## config.mk

```make
export PLATFORM = ihp-sg13g2
export DESIGN_NAME = hub75_scan_ctrl_flat
export DESIGN_NICKNAME = d
export VERILOG_FILES = /design/src/rtl/hub75_pkg.sv /design/src/rtl/hub75_scan_ctrl_if.sv /design/src/rtl/hub75_oe_timer.sv /design/src/rtl/hub75_scan_ctrl.sv /design/src/flat_wrapper.sv
export SDC_FILE = /design/constraint.sdc
export NUM_CORES = 1
export LEC_CHECK = 0
export BUFFER_PORTS_ARGS = -buffer_cell sg13g2_buf_2
export CAP_MARGIN = 20
export CORE_MARGIN = 20
export CORE_UTILIZATION = 45
export CTS_CLUSTER_DIAMETER = 80
export DETAILED_ROUTE_END_ITERATION = 7
export PLACE_DENSITY = 0.67
export REMOVE_ABC_BUFFERS = 1
export SYNTH_ARGS = -nofsm -noshare
export SYNTH_HDL_FRONTEND = slang
export SYNTH_HIERARCHICAL = 1
export SYNTH_SLANG_ARGS = --single-unit
```

## constraint.sdc

```tcl
create_clock -name clk -period 1.55 [get_ports clk]
set_input_delay 0.0775 -clock clk [delete_from_list [all_inputs] [get_ports clk]]
set_output_delay 0.0775 -clock clk [all_outputs]
set_load 0.005 [all_outputs]
```

## src/rtl/hub75_pkg.sv

```systemverilog
// hub75_pkg: shared types and pixel-word slicing for the HUB75 scan controller.
// Pixel word is {bottom, top}, each half {R,G,B} at 8 bits per channel.
package hub75_pkg;

   typedef enum logic [2:0] {
      IDLE,
      ADDR,
      LOAD,
      CLK,
      BLANK,
      LATCH,
      DISPLAY
   } state_t;

   localparam int PANEL_COLS = 32;
   localparam int HALF_ROWS  = 16;

   localparam int TOP_LSB = 0;
   localparam int TOP_MSB = 23;
   localparam int BOT_LSB = 24;
   localparam int BOT_MSB = 47;
   localparam int R_LSB   = 16;
   localparam int R_MSB   = 23;
   localparam int G_LSB   = 8;
   localparam int G_MSB   = 15;
   localparam int B_LSB   = 0;
   localparam int B_MSB   = 7;

   function automatic logic [23:0] top_half(input logic [47:0] w);
      return w[TOP_MSB:TOP_LSB];
   endfunction

   function automatic logic [23:0] bot_half(input logic [47:0] w);
      return w[BOT_MSB:BOT_LSB];
   endfunction

   function automatic logic [7:0] chan_r(input logic [23:0] h);
      return h[R_MSB:R_LSB];
   endfunction

   function automatic logic [7:0] chan_g(input logic [23:0] h);
      return h[G_MSB:G_LSB];
   endfunction

   function automatic logic [7:0] chan_b(input logic [23:0] h);
      return h[B_MSB:B_LSB];
   endfunction

   function automatic logic chan_bit(
      input logic [7:0] ch,
      input logic [2:0] b
   );
      return ch[b];
   endfunction

endpackage

```

## src/rtl/hub75_scan_ctrl_if.sv

```systemverilog
// hub75_scan_ctrl_if: frame-source bus between the scan controller
// and the pixel store; data trails the address by one clock.
interface hub75_scan_ctrl_if;

   logic [8:0]  ram_address;
   logic [47:0] ram_data;

   modport master (
      output ram_address,
      input  ram_data
   );

   modport slave (
      input  ram_address,
      output ram_data
   );

endinterface

```

## src/rtl/hub75_oe_timer.sv

```systemverilog
// hub75_oe_timer: per-plane display window and output-enable generator.
// With HUB75_BRIGHTNESS_EN the on-time is scaled by (brightness+1)/8.
module hub75_oe_timer
   import hub75_pkg::*;
#(
   parameter int BITS       = 8,
   parameter int BASE_TICKS = 16
) (
   input  logic       clk,
   input  logic       rst,
   input  logic       load,
   input  logic [2:0] plane,
`ifdef HUB75_BRIGHTNESS_EN
   input  logic [2:0] brightness,
`endif
   output logic       oe_n,
   output logic       done
);

   localparam int CW = $clog2(BASE_TICKS << (BITS - 1)) + 1;

   logic [CW-1:0] ticks;
   logic [CW-1:0] on_time;
   logic [CW-1:0] cnt;
   logic [CW-1:0] on_rem;
   logic          active;

   assign ticks = CW'(BASE_TICKS) << plane;

`ifdef HUB75_BRIGHTNESS_EN
   assign on_time = CW'(
      ({3'b000, ticks} * {{CW{1'b0}}, brightness}
       + {3'b000, ticks}) >> 3);
`else
   assign on_time = ticks;
`endif

   assign done = active && (cnt == '0);

   // on_rem counts the low cycles still owed, including the current one
   always_ff @(posedge clk or negedge rst) begin
      if (!rst) begin
         cnt    <= '0;
         on_rem <= '0;
         active <= 1'b0;
         oe_n   <= 1'b1;
      end else if (load) begin
         cnt    <= ticks - CW'(1);
         on_rem <= on_time;
         active <= 1'b1;
         oe_n   <= (on_time == '0);
      end else if (active) begin
         if (cnt == '0) begin
            active <= 1'b0;
            on_rem <= '0;
            oe_n   <= 1'b1;
         end else begin
            cnt <= cnt - CW'(1);
            if (on_rem != '0)
               on_rem <= on_rem - CW'(1);
            oe_n <= (on_rem <= CW'(1));
         end
      end
   end

endmodule

```

## src/rtl/hub75_scan_ctrl.sv

```systemverilog
// hub75_scan_ctrl: 32x32 1/16-scan HUB75 sequencer with BCM bit planes.
// Optional macro HUB75_BRIGHTNESS_EN adds a 3-bit global brightness input.
module hub75_scan_ctrl
   import hub75_pkg::*;
#(
   parameter int BITS       = 8,
   parameter int BASE_TICKS = 16
) (
   input  logic              clk,
   input  logic              rst,
   input  logic              enable,
`ifdef HUB75_BRIGHTNESS_EN
   input  logic [2:0]        brightness,
`endif
   hub75_scan_ctrl_if.master ram,
   output logic              r1,
   output logic              g1,
   output logic              b1,
   output logic              r2,
   output logic              g2,
   output logic              b2,
   output logic              sclk,
   output logic              lat,
   output logic              oe_n,
   output logic [3:0]        row_sel,
   output logic              frame_start
);

   localparam logic [4:0] COL_LAST = 5'(PANEL_COLS - 1);
   localparam logic [3:0] ROW_LAST = 4'(HALF_ROWS - 1);

   state_t      state;
   logic [3:0]  row;
   logic [2:0]  plane;
   logic [4:0]  col;
   logic [8:0]  addr;
   logic        load;
   logic        done;
   logic        last_plane;
   logic        wrap;
   logic [3:0]  row_next;
   logic [2:0]  bit_sel;
   logic [23:0] top_px;
   logic [23:0] bot_px;

   assign ram.ram_address = addr;

   assign bit_sel    = 3'(8 - BITS) + plane;
   assign last_plane = (plane == 3'(BITS - 1));
   assign row_next   = last_plane ? row + 4'd1 : row;
   assign wrap       = last_plane && (row == ROW_LAST);
   assign top_px     = top_half(ram.ram_data);
   assign bot_px     = bot_half(ram.ram_data);

   always_ff @(posedge clk or negedge rst) begin
      if (!rst) begin
         state       <= IDLE;
         row         <= '0;
         plane       <= '0;
         col         <= '0;
         addr        <= '0;
         load        <= 1'b0;
         r1          <= 1'b0;
         g1          <= 1'b0;
         b1          <= 1'b0;
         r2          <= 1'b0;
         g2          <= 1'b0;
         b2          <= 1'b0;
         sclk        <= 1'b0;
         lat         <= 1'b0;
         row_sel     <= '0;
         frame_start <= 1'b0;
      end else begin
         frame_start <= 1'b0;
         lat         <= 1'b0;
         load        <= 1'b0;
         unique case (state)
            IDLE: begin
               sclk <= 1'b0;
               if (enable) begin
                  row         <= '0;
                  plane       <= '0;
                  col         <= COL_LAST;
                  addr        <= {4'd0, COL_LAST};
                  frame_start <= 1'b1;
                  state       <= ADDR;
               end
            end
            ADDR: begin
               sclk  <= 1'b0;
               state <= LOAD;
            end
            // ram_data answers the address shown during ADDR
            LOAD: begin
               r1    <= chan_bit(chan_r(top_px), bit_sel);
               g1    <= chan_bit(chan_g(top_px), bit_sel);
               b1    <= chan_bit(chan_b(top_px), bit_sel);
               r2    <= chan_bit(chan_r(bot_px), bit_sel);
               g2    <= chan_bit(chan_g(bot_px), bit_sel);
               b2    <= chan_bit(chan_b(bot_px), bit_sel);
               sclk  <= 1'b1;
               state <= CLK;
            end
            CLK: begin
               sclk <= 1'b0;
               if (col == '0) begin
                  state <= BLANK;
               end else begin
                  col   <= col - 5'd1;
                  addr  <= {row, col - 5'd1};
                  state <= ADDR;
               end
            end
            BLANK: begin
               lat     <= 1'b1;
               row_sel <= row;
               load    <= 1'b1;
               state   <= LATCH;
            end
            LATCH: begin
               state <= DISPLAY;
            end
            DISPLAY: begin
               if (done) begin
                  plane <= last_plane ? 3'd0 : plane + 3'd1;
                  row   <= row_next;
                  col   <= COL_LAST;
                  if (enable) begin
                     addr        <= {row_next, COL_LAST};
                     frame_start <= wrap;
                     state       <= ADDR;
                  end else begin
                     state <= IDLE;
                  end
               end
            end
            default: state <= IDLE;
         endcase
      end
   end

   hub75_oe_timer #(
      .BITS       (BITS),
      .BASE_TICKS (BASE_TICKS)
   ) u_oe (
      .clk        (clk),
      .rst        (rst),
      .load       (load),
      .plane      (plane),
`ifdef HUB75_BRIGHTNESS_EN
      .brightness (brightness),
`endif
      .oe_n       (oe_n),
      .done       (done)
   );

   lat_dark_a: assert property (
      @(posedge clk) disable iff (!rst) lat |-> oe_n
   );

endmodule
```

## src/flat_wrapper.sv

```systemverilog
// flat-port wrapper written by rule: the top's interface ports become plain ports
module hub75_scan_ctrl_flat import hub75_pkg::*;
#(
   parameter int BITS       = 8,
   parameter int BASE_TICKS = 16
)
  (clk, rst, enable, r1, g1, b1, r2, g2, b2, sclk, lat, oe_n, row_sel, frame_start, ram_ram_address, ram_ram_data);
  hub75_scan_ctrl_if ram_i ();
  input  logic clk;
  input  logic rst;
  input  logic enable;
  output logic r1;
  output logic g1;
  output logic b1;
  output logic r2;
  output logic g2;
  output logic b2;
  output logic sclk;
  output logic lat;
  output logic oe_n;
  output logic [3:0] row_sel;
  output logic frame_start;
  output wire logic [$bits(ram_i.ram_address)-1:0] ram_ram_address;
  input wire logic [$bits(ram_i.ram_data)-1:0] ram_ram_data;
  assign ram_ram_address = ram_i.ram_address;
  assign ram_i.ram_data = ram_ram_data;
  hub75_scan_ctrl #(.BITS(BITS), .BASE_TICKS(BASE_TICKS)) u_core (.clk(clk), .rst(rst), .enable(enable), .ram(ram_i), .r1(r1), .g1(g1), .b1(b1), .r2(r2), .g2(g2), .b2(b2), .sclk(sclk), .lat(lat), .oe_n(oe_n), .row_sel(row_sel), .frame_start(frame_start));
endmodule
```

After elaboration in Yosys (flattened, before gate mapping)
Cells that the tools add are included.
{"block": "word_totals", "ff_bits": 63, "in_bits": 51, "out_inout_bits": 23, "elab_cells": 113}
{"block": "op_classes", "n_addsub": 6, "order_cmp": 2, "n_eq_ne": 13, "shift": 1, "n_mux": 53, "n_reduce_logical": 19}
{"cell": "two-way mux 12 bit", "count": 7}
{"cell": "two-way mux 9 bit", "count": 4}
{"cell": "subtractor 12 x 1 -> 12 bit (second input constant)", "count": 3}
{"cell": "one-hot mux 9 bit (3 select lines)", "count": 1}
{"cell": "logical NOT 12 bit", "count": 2}
{"cell": "one-hot mux 3 bit (7 select lines)", "count": 1}
{"cell": "binary-select mux 1 bit (select 3 bit)", "count": 6}
{"cell": "two-way mux 3 bit", "count": 6}
{"cell": "two-way mux 1 bit", "count": 17}
{"cell": "two-way mux 5 bit", "count": 3}
{"cell": "one-hot mux 5 bit (3 select lines)", "count": 1}
{"cell": "equality test 3 bit (second input constant)", "count": 4}
{"cell": "less-or-equal comparator 12 x 1 -> 1 bit (second input constant)", "count": 1}
{"cell": "two-way mux 4 bit", "count": 3}
{"cell": "nonzero test 12 bit", "count": 1}
{"cell": "<< shifter 5 x 3 -> 12 bit (first input constant)", "count": 1}
{"cell": "one-hot mux 4 bit (2 select lines)", "count": 1}
{"cell": "equality test 3 x 2 -> 1 bit (second input constant)", "count": 2}
{"cell": "inequality test 2 bit (second input constant)", "count": 3}
{"cell": "one-hot mux 3 bit (2 select lines)", "count": 1}
{"cell": "AND reduction 2 bit", "count": 3}
{"cell": "nonzero test 2 bit", "count": 3}
{"cell": "nonzero test 3 bit", "count": 2}
{"cell": "logical NOT 5 bit", "count": 1}
{"cell": "other kinds (14)", "count": 17}

Depth between registers and ports, before layout
Gate-level depths: netlist (run 1).
{"block": "depth", "depth_word": 5, "depth_mapped": 8, "mapped_depth_nobuf": 7}

By module
The synthesis (run 1) kept the hierarchy.
{"mod": "hub75_scan_ctrl", "instances": 1, "cells_per_inst": 224, "area_per_inst_um2": 3993.3}
{"mod": "hub75_oe_timer", "instances": 1, "cells_per_inst": 216, "area_per_inst_um2": 3107.7}

Worst setup path after synthesis (run 1)
No wires, ideal clock.
{"block": "synth_path", "kind": "register to register", "start": "register u_core.u_oe.cnt[0]", "end": "register u_core.row[0]", "setup_ps": 126, "t_arrival_ps": 1140, "setup_slack_ps": 284, "stages_incl_launch_ff": 9, "path_buffers": 1, "cell_sequence": "dfrbpq_1 nor3_2 and3_1 and2_1 and2_1 a22oi_1 buf_1 nor3_1 a21oi_1"}
{"block": "synth_via", "elab_chain_len": 4}
{"item": "start: declaration", "line": "hub75_oe_timer.sv:24", "rtl": "logic [CW-1:0] cnt;"}
{"item": "start signal: assignment", "line": "hub75_oe_timer.sv:48", "rtl": "cnt <= ticks - CW'(1);"}
{"item": "start signal: assignment", "line": "hub75_oe_timer.sv:58", "rtl": "cnt <= cnt - CW'(1);"}
{"item": "logical NOT 12 bit", "line": "hub75_oe_timer.sv:38", "rtl": "assign done = active && (cnt == '0);"}
{"item": "logical AND 1 bit", "line": "hub75_oe_timer.sv:38"}
{"item": "via u_core.done", "line": "hub75_scan_ctrl.sv:38", "rtl": "logic done;"}
{"item": "inequality test 2 x 1 -> 1 bit (no source line)"}
{"item": "AND reduction 3 bit (no source line)"}
{"item": "end signal: assignment", "line": "hub75_scan_ctrl.sv:126", "rtl": "row <= row_next;"}
{"item": "end: declaration", "line": "hub75_scan_ctrl.sv:33", "rtl": "logic [3:0] row;"}
The timed path passes the listed nets, and every way through them passes these cells.
A chain may end at the register's enable or synchronous reset.

Worst setup path after layout (run 1)
{"block": "layout_path", "start": "register u_core.u_oe.cnt[6]", "end": "register u_core.addr[8], in the netlist u_core/ram.ram_address[8]"}
{"block": "layout_via", "elab_chain_len": 4}
{"item": "logical NOT 12 bit", "line": "hub75_oe_timer.sv:38"}
{"item": "logical AND 1 bit", "line": "hub75_oe_timer.sv:38"}
{"item": "via u_core.done", "line": "hub75_scan_ctrl.sv:38"}
{"item": "inequality test 2 x 1 -> 1 bit (no source line)"}
{"item": "AND reduction 5 bit (no source line)"}
{"item": "end signal: assignment", "line": "hub75_scan_ctrl.sv:84", "rtl": "addr <= {4'd0, COL_LAST};"}
{"item": "end signal: assignment", "line": "hub75_scan_ctrl.sv:110", "rtl": "addr <= {row, col - 5'd1};"}
{"item": "end signal: assignment", "line": "hub75_scan_ctrl.sv:129", "rtl": "addr <= {row_next, COL_LAST};"}
{"item": "end: declaration", "line": "hub75_scan_ctrl.sv:36", "rtl": "logic [8:0] addr;"}
The timed path passes the listed nets, and every way through them passes these cells.

==> results.yml, run 1 <==
drt:
  drt-pass1-iter-count: 4
  metal3_length_microns: 5475
  drt_iter0_drc: 220
  drt_wl_total_microns: 14260
  wl_per_cell_microns: 25.61
  vias: 3622
  post-route-drc-count: 0
  dr_wl_metal4_microns: 463
  wl_metal2_microns: 8324
  ant_nets: 0
  vias_per_cell: 6.503
synthesis:
  ys_types: 35
  syn_avg_cell_area_sq_um: 16.14
  syn_inst: 440
  ys_warn_count: 5
  synthTopCellsByArea: "dfrbpq_1, mux4_1, a21oi_1"
  yosysMostFrequentCell: "dfrbpq_1"
  synth_top_cell_by_area: "dfrbpq_1"
  syn_area_sq_um: 7102
  yosysSeqAreaShare_pct: 43.46
  synthTopCellsByCount: "dfrbpq_1, a21oi_1, o21ai_1"
  synth_seq_cells: 63
  synth_top_flop_cell: "dfrbpq_1"
  synth.top_cell.area_share_pct: 43.46
sta:
  finalSetupViolCount: 0
  hold_viol: 0
  skew_ns: 0.001650
  tns_ns: 0
  setup_ws_ns: 0.1300
  fin_crit_sh_pct: 91.61
  fanout_violations: 1
  grt_setup_unrepaired: "false"
  tightest_slew_ns: 0.3132
  max-slew-margin-rel_pct: 87.51
  period_minus_slack_ns: 1.420
  finalMaxSlewViolations: 0
  hold_ws_ns: 0.1389
  max_clock_freq_mhz: 704.2
worst_setup_path:
  crit_type: "reg2reg"
  cp_num_buf_inv: 0
  setup.worst_path.start_class: "flip-flop"
  cp_max_fo: 8
  critPathTopFamily: "simple AND/OR/NAND/NOR gates"
  end_kind: "flip-flop"
  worstPathArrival_ns: 1.63
  cpPeakStageDelay_ns: 0.21
  crit_chain: "nor4_1, nor2b_2, and2_2, nand3_1, a21oi_1, a21oi_2, mux2_1"
  slowest_stage: "dfrbpq_1"
  crit_required_ns: 1.76
power_and_ir_drop:
  irDropWorstVdd_mv: 9.270
  pwr_density_cell_nw_per_um2: 600.0
  power_leakage_nw: 479.5
clock_tree:
  cts_buffer_depth: 2
  cts_root_buffer: "buf_4"
  clkTransAtPathRegs_ns: 0.03
  cts-buffers-inserted: 17
  cts_tree: "done"
  clk_latency_ns: 0.33
  clock_sinks: 63
  cts_max_level: 4
global_route:
  antenna_found_initial: 0
  overflow: 0
  grt_max_degree: 17
  grt_pass1_vias: 3632
  grt_pass1_wl_microns: 22940
  grt_usage_pct: 7.113
place:
  io_buffers: 73
  routabilityCongestion: 0.4954
  dp_hpwl_microns: 11500
  placed_cells: 536
  post-place-ws_ns: 0.06915
floorplan:
  taps: 0
  dieArea_sq_um: 27430
  fp-row-count: 32
  io_pins: 74
  die_x_microns: 165.6
  coreArea_sq_um: 15150
  die_h_microns: 165.6
  start_util_pct: 46.86
cells_and_area:
  layout-drive-gt1-share_pct: 18.31
  nets: 609
  fin_util_pct: 54.56
  fin_cells: 557
  area_growth_pct: 16.43
  antenna_cells: 0
run:
  max_cap_viol_count: 0
run_status:
  violations: "max-fanout violations"
  status: "finished, violations left"
min_path:
  hp-class: "in2reg"
area by class of cell:
class / instances / area, sq um
multi-input combinational: 320 / 3542
clock buffer: 17 / 391.9
fill: 833 / 6886
clock inverter: 1 / 5.443
timing repair buffer: 126 / 1080
inverter: 30 / 163.3
sequential: 63 / 3086
flip-flops by register name (all words and copies together), names as in the netlist, 3 cells and up:
name                    cells
u_core/row_sel              4
u_core/ram.ram_address      9
u_core/col                  5
u_core/plane                3
u_core/state                3
u_core/row                  4
u_core/u_oe/on_rem         12
u_core/u_oe/cnt            12
cell usage in the layout (no fill, tap or decap), drive strengths merged, types with 3 or more instances in the layout:
master  synthesis  layout
buf            27     141
dfrbpq         63      63
a21oi          48      48
o21ai          33      33
nor2           32      32
inv            30      31
nand3          23      23
nand2          21      21
and2           21      21
a22oi          16      16
nor3           14      14
mux4           12      12
a21o           11      11
nand3b         10      10
mux2           10      10
or2            10      10
nor2b           9       9
nand2b          8       8
nor4            7       7
and3            6       6
nand4           6       6
or4             6       6
a221oi          6       6
or3             5       5
xnor2           3       3
cells by family after synthesis:
family                 count (synthesis)  share of synthesized area (%)
AND/OR/NAND/NOR                      180                          23.89
AO/OA/AOI/OAI                        114                          16.14
buffers and inverters                 57                          6.694
flip-flops                            63                          43.46
multiplexers                          22                          8.994
XOR/XNOR                               4                         0.8176
through the flow:
| stage | total power, mW | cell area [sq um] |
|---|---|---|
| 3_3_place_gp | 3.745 | 7822 |
| 3_5_place_dp | 3.767 | 7822 |
| 5_1_grt | 5.202 | 8268 |
| 6_report | 4.961 | 8268 |
| 4_1_cts | 4.991 | 8252 |
| 2_1_floorplan | 3.330 | 6789 |
report_power, final:
group	total [mW]	switching [mW]	internal, mW
sequential	2.72	0.152	2.57
clock	1.21	0.431	0.777
combinational	1.03	0.535	0.497
worst paths after layout:
path	start	end	slack (ns)	cells after the start
max	u_core/u_oe/cnt[6]	u_core/ram.ram_address[8]	0.13	7
min	ram_ram_data[4]	u_core/b1	0.14	4
max reg2reg	u_core/u_oe/cnt[6]	u_core/ram.ram_address[8]	0.13	7
min reg2reg	u_core/ram.ram_address[1]	u_core/ram.ram_address[1]	0.29	2
max in group asynchronous	rst	u_core/g1	0.75	4
min in group asynchronous	rst	u_core/ram.ram_address[1]	0.33	2
worst reg2reg max path, delay by kind of cell, from the launching register on:
family | cells | stage delay (ns)
AND/OR/NAND/NOR | 4 | 0.65
AO/OA/AOI/OAI | 2 | 0.27
flip-flops | 1 | 0.21
multiplexers | 1 | 0.18
routing by layer:
layer | up-vias | part of all wire, % | track usage [%]
Metal1 | 1873 | - | -
Metal2 | 1653 | 58 | 19.49
Metal5 | - | 0 | 0
Metal3 | 96 | 38 | 10.03
Metal4 | 0 | 3.2 | 0.09778
timing repair:
action	CTS	global route
hold buffers	2	0
setup endpoints to repair	0	10
gates resized for setup	0	1
hold endpoints to repair	2	0
setup buffers	0	1
No activity file was read; power rests on OpenSTA's default activity.
==> run 2, diff against run 1 <==
--- a/config.mk
+++ b/config.mk
@@ -9,6 +9,7 @@
 export CAP_MARGIN = 20
 export CORE_MARGIN = 20
 export CORE_UTILIZATION = 45
+export CTS_BUF_LIST = sg13g2_buf_4
 export CTS_CLUSTER_DIAMETER = 80
 export DETAILED_ROUTE_END_ITERATION = 7
 export PLACE_DENSITY = 0.67
==> run 2 against run 1 <==
Effect of this change:
- the flow still finishes with violations (max-fanout violations)
- sequential share of layout area increased by 0.74 points
- die area stayed put
- fmax barely moved
- total power is 9.3% lower
- count of clock-buffer cells in the layout unchanged
- sequential power barely moved
- combinational power is essentially flat
- highest routed layer unchanged
==> results.yml, run 2 (synthesis gave the netlist of run 1 again) <==
run_status:
  status: "finished, violations left"
  violations: "max-fanout violations"
sta:
  fin_crit_sh_pct: 91.65
  tns_ns: 0
  setup_ws_ns: 0.1294
  tightest_slew_ns: 0.3262
  max-slew-margin-rel_pct: 86.99
  hold_viol: 0
  grt_setup_unrepaired: "false"
  fanout_violations: 1
  finalSetupViolCount: 0
  max_clock_freq_mhz: 703.9
  period_minus_slack_ns: 1.421
  skew_ns: 0.005097
  finalMaxSlewViolations: 0
floorplan:
  dieArea_sq_um: 27430
  die_x_microns: 165.6
  start_util_pct: 46.86
  taps: 0
  coreArea_sq_um: 15150
  die_h_microns: 165.6
  fp-row-count: 32
  io_pins: 74
drt:
  vias: 3620
  drt_iter0_drc: 225
  post-route-drc-count: 0
  ant_nets: 0
  drt-pass1-iter-count: 4
  vias_per_cell: 6.511
  wl_per_cell_microns: 25.79
  drt_wl_total_microns: 14340
clock_tree:
  cts_buffer_depth: 2
  cts_max_level: 4
  clkTransAtPathRegs_ns: 0.04
  cts-buffers-inserted: 17
  clock_sinks: 63
  clk_latency_ns: 0.27
  cts_root_buffer: "buf_4"
  cts_tree: "done"
power_and_ir_drop:
  seqPwrFrac_pct: 60.3
  pwr_density_cell_nw_per_um2: 555.0
  intPower_mw: 3.459
  p_switching_mw: 1.040
  power_frac_clock_pct: 16.9
  p_sw_share_pct: 23.12
  power_leakage_nw: 483.3
  irDropWorstVdd_mv: 6.846
  combinationalPowerShare_pct: 22.9
worst_setup_path:
  crit_required_ns: 1.69
  end_kind: "flip-flop"
  r2r-start: "u_core/plane[2]"
  worstPathArrival_ns: 1.56
  crit_type: "reg2reg"
  critical_path.startpoint: "u_core/plane[2]"
  cp_max_fo: 8
  setup.worst_path.start_class: "flip-flop"
global_route:
  grt_max_degree: 17
  grt_pass1_vias: 3631
  grt_pass1_wl_microns: 23070
  top_usage_layer: "Metal2"
  use_metal3_pct: 9.918
  overflow: 0
  grt_usage_pct: 7.106
  gr-usage-metal2_pct: 19.61
  antenna_found_initial: 0
  grt_util_metal4_pct: 0.09778
place:
  io_buffers: 73
  dp_hpwl_microns: 11500
  post-place-ws_ns: 0.06915
  placed_cells: 536
  routabilityCongestion: 0.4954
cells_and_area:
  fin_cells: 556
  layout_commonest_cell: "buf_2"
  antenna_cells: 0
  area_growth_pct: 14.15
  final_cell_mix: "buf_2, dfrbpq_1, buf_1, a21oi_1, o21ai_1"
  nets: 608
  layout-drive-gt1-share_pct: 18.35
run:
  max_cap_viol_count: 0
min_path:
  hp-class: "in2async"
[run 2: final timing paths]
check	endpoint	slack, ns	cells past startpoint
worst max-delay path	u_core/r2	0.13	6
worst min register to register	u_core/ram.ram_address[1]	0.29	2
worst min-delay path	u_core/ram.ram_address[1]	0.03	1
max in group asynchronous	u_core/u_oe/cnt[4]	1.05	3
min in group clk	u_core/b1	0.19	4
worst max register to register	u_core/r2	0.13	6
[run 2: power by group through the flow]
stage	sequential (mW)	combinational [mW]	clock [mW]
final	2.71	1.03	0.758
after global routing	2.74	1.16	0.840
after CTS	2.72	1.03	0.780
after detailed placement	2.74	1.03	0
after global placement	2.74	1.01	0
after floorplan	2.78	0.547	0
[run 2: critical path, stage by stage, from the launching register on]
cell,delay [ns]
dfrbpq_1,0.26
buf_1,0.24
buf_2,0.26
mux4_1,0.28
and2_1,0.08
a21oi_1,0.08
a21oi_1,0.09
[run 2: per-layer routing]
metal,vias up,wire [microns]
Metal4,0,516
Metal1,1868,-
Metal2,1648,8363
Metal3,104,5458
Metal5,-,0
[run 2: metrics by stage]
stage | hold WS, ns | util (%) | instance area (sq um) | total power, mW
after floorplan | 0.1569 | - | 6789 | 3.330
after global placement | 0.2809 | 51.62 | 7822 | 3.745
after detailed placement | 0.2711 | 51.62 | 7822 | 3.767
after CTS | 0.01289 | 53.39 | 8090 | 4.529
after global routing | 0.005380 | 53.50 | 8107 | 4.737
final | 0.02631 | 53.50 | 8107 | 4.499
[run 2: timing repair]
| item | in CTS | in global routing |
|---|---|---|
| setup endpoints to repair | 0 | 11 |
| hold endpoints to repair | 1 | 0 |
| setup buffers | 0 | 1 |
| hold buffers | 1 | 0 |
| resized for setup | 0 | 1 |
[run 2: cell type report]
class                      count  area (sq um)
clock inverter                 1         5.443
fill                         847          7047
multi-input combinational    320          3542
timing repair buffer         125          1063
inverter                      30         163.3
sequential                    63          3086
clock buffer                  17         246.8
==> run 3, diff against run 2 <==
--- a/config.mk
+++ b/config.mk
@@ -8,11 +8,11 @@
 export BUFFER_PORTS_ARGS = -buffer_cell sg13g2_buf_2
 export CAP_MARGIN = 20
 export CORE_MARGIN = 20
-export CORE_UTILIZATION = 45
+export CORE_UTILIZATION = 55
 export CTS_BUF_LIST = sg13g2_buf_4
 export CTS_CLUSTER_DIAMETER = 80
 export DETAILED_ROUTE_END_ITERATION = 7
-export PLACE_DENSITY = 0.67
+export PLACE_DENSITY = 0.79
 export REMOVE_ABC_BUFFERS = 1
 export SYNTH_ARGS = -nofsm -noshare
 export SYNTH_HDL_FRONTEND = slang
==> run 3 against run 2 <==
Effect of this change:
- the flow still finishes with violations (max-fanout violations)
- flip-flop and latch count unchanged
- worst setup slack improved by 0.0014 ns
- cell count decreased by 0.18%
- non-clock buffer count decreased by 1
- sequential share of layout area decreased by 0.068 points
- register-to-register slack about the same
- cell area increased by 0.18%
- count of clock-buffer cells in the layout unchanged
- utilization increased by 12 points
- clock power increased by 2%
- first-iteration DRC count increased by 54%
- fmax about the same
- largest power group unchanged
==> results.yml, run 3 (synthesis gave the netlist of run 1 again) <==
place:
  placed_cells: 534
  dp_hpwl_microns: 11430
  io_buffers: 73
  routabilityCongestion: 0.4802
  post-place-ws_ns: 0.1112
  place_area_sq_um: 7836
drt:
  dr_wl_metal4_microns: 787
  drt-pass1-iter-count: 5
  drt_wl_total_microns: 14600
  vias_per_cell: 6.838
  vias: 3795
  drt_iter0_drc: 346
  ant_nets: 0
  wl_metal2_microns: 8289
  wl_per_cell_microns: 26.31
  metal3_length_microns: 5497
  post-route-drc-count: 0
sta:
  hold_viol: 0
  finalSetupViolCount: 0
  max-slew-margin-rel_pct: 84.96
  tightest_slew_ns: 0.3770
  setup_ws_ns: 0.1307
  period_minus_slack_ns: 1.419
  grt_setup_unrepaired: "false"
  tns_ns: 0
  hold_ws_ns: 0.02837
  finalMaxSlewViolations: 0
  skew_ns: 0.008581
  fanout_violations: 1
  max_clock_freq_mhz: 704.6
  fin_crit_sh_pct: 91.57
worst_setup_path:
  critPathTopFamily: "simple AND/OR/NAND/NOR gates"
  end_kind: "flip-flop"
  cp_num_buf_inv: 0
  slowest_stage: "dfrbpq_1"
  crit_chain: "nor4_1, nor2b_2, and2_2, nand3_1, a21oi_1, a21oi_2, mux2_1"
  cp_max_fo: 8
  crit_required_ns: 1.71
  worstPathArrival_ns: 1.58
  crit_type: "reg2reg"
  cpPeakStageDelay_ns: 0.21
  setup.worst_path.start_class: "flip-flop"
global_route:
  grt_pass1_wl_microns: 23100
  grt_pass1_vias: 3617
  overflow: 0
  grt_max_degree: 17
  antenna_found_initial: 0
  grt_usage_pct: 8.514
clock_tree:
  clock_sinks: 63
  clk_latency_ns: 0.28
  cts_root_buffer: "buf_4"
  cts_buffer_depth: 2
  cts_max_level: 4
  cts_tree: "done"
  clkTransAtPathRegs_ns: 0.04
  cts-buffers-inserted: 17
cells_and_area:
  final_cell_mix: "buf_2, dfrbpq_1, a21oi_1, buf_1, o21ai_1"
  layout_commonest_cell: "buf_2"
  regArea_sq_um: 3086
  fin_area_sq_um: 8121
  multi_input_area_sq_um: 3542
  fin_util_pct: 65.40
  fin_cells: 555
  layout-drive-gt1-share_pct: 18.56
  nets: 607
  n_fill_cell: 624
  area_growth_pct: 14.36
  antenna_cells: 0
floorplan:
  fp-row-count: 29
  coreArea_sq_um: 12420
  start_util_pct: 57.19
  die_x_microns: 153.6
  io_pins: 74
  die_h_microns: 153.6
  dieArea_sq_um: 23600
  taps: 0
power_and_ir_drop:
  fin_total_pwr_mw: 4.529
  pwr_density_cell_nw_per_um2: 557.7
  irDropWorstVdd_mv: 5.171
  power_leakage_nw: 313.7
run_status:
  violations: "max-fanout violations"
  status: "finished, violations left"
run:
  max_cap_viol_count: 0
min_path:
  hp-class: "in2async"
[run 3: routing by layer]
layer / vias up / share of wire [%] / global-route usage, %
Metal5: - / 0.18 / 0
Metal4: 8 / 5.4 / 0
Metal3: 171 / 38 / 11.45
Metal2: 1744 / 57 / 24.21
Metal1: 1872 / - / -
[run 3: final timing paths]
path                       slack, ns                        end  cells past startpoint                       from
min in group clk                0.19                  u_core/b1                      4            ram_ram_data[4]
max                             0.13  u_core/ram.ram_address[5]                      7         u_core/u_oe/cnt[6]
min                             0.03  u_core/ram.ram_address[2]                      1                        rst
max in group asynchronous       1.02      u_core/u_oe/on_rem[5]                      3                        rst
max reg2reg                     0.13  u_core/ram.ram_address[5]                      7         u_core/u_oe/cnt[6]
min reg2reg                     0.30  u_core/ram.ram_address[1]                      2  u_core/ram.ram_address[1]
[run 3: where the power goes]
group	switching [mW]	total (mW)	internal, mW
registers	0.158	2.72	2.56
clock network	0.377	0.776	0.399
logic	0.535	1.03	0.496
total	1.07	4.53	3.46
[run 3: final cells by class]
| type | count | area share (%) |
|---|---|---|
| multi-input combinational | 320 | 43.61 |
| sequential | 63 | 38.00 |
| timing repair buffer | 124 | 13.27 |
| clock buffer | 17 | 3.038 |
| inverter | 30 | 2.011 |
| clock inverter | 1 | 0.06702 |
[run 3: timing repair]
| action | 4_1_cts | 5_1_grt |
|---|---|---|
| hold buffers | 1 | 0 |
| hold endpoints to repair | 1 | 0 |
| endpoints found under the setup margin | 0 | 5 |
| setup buffers | 0 | 2 |
| resized for setup | 0 | 1 |
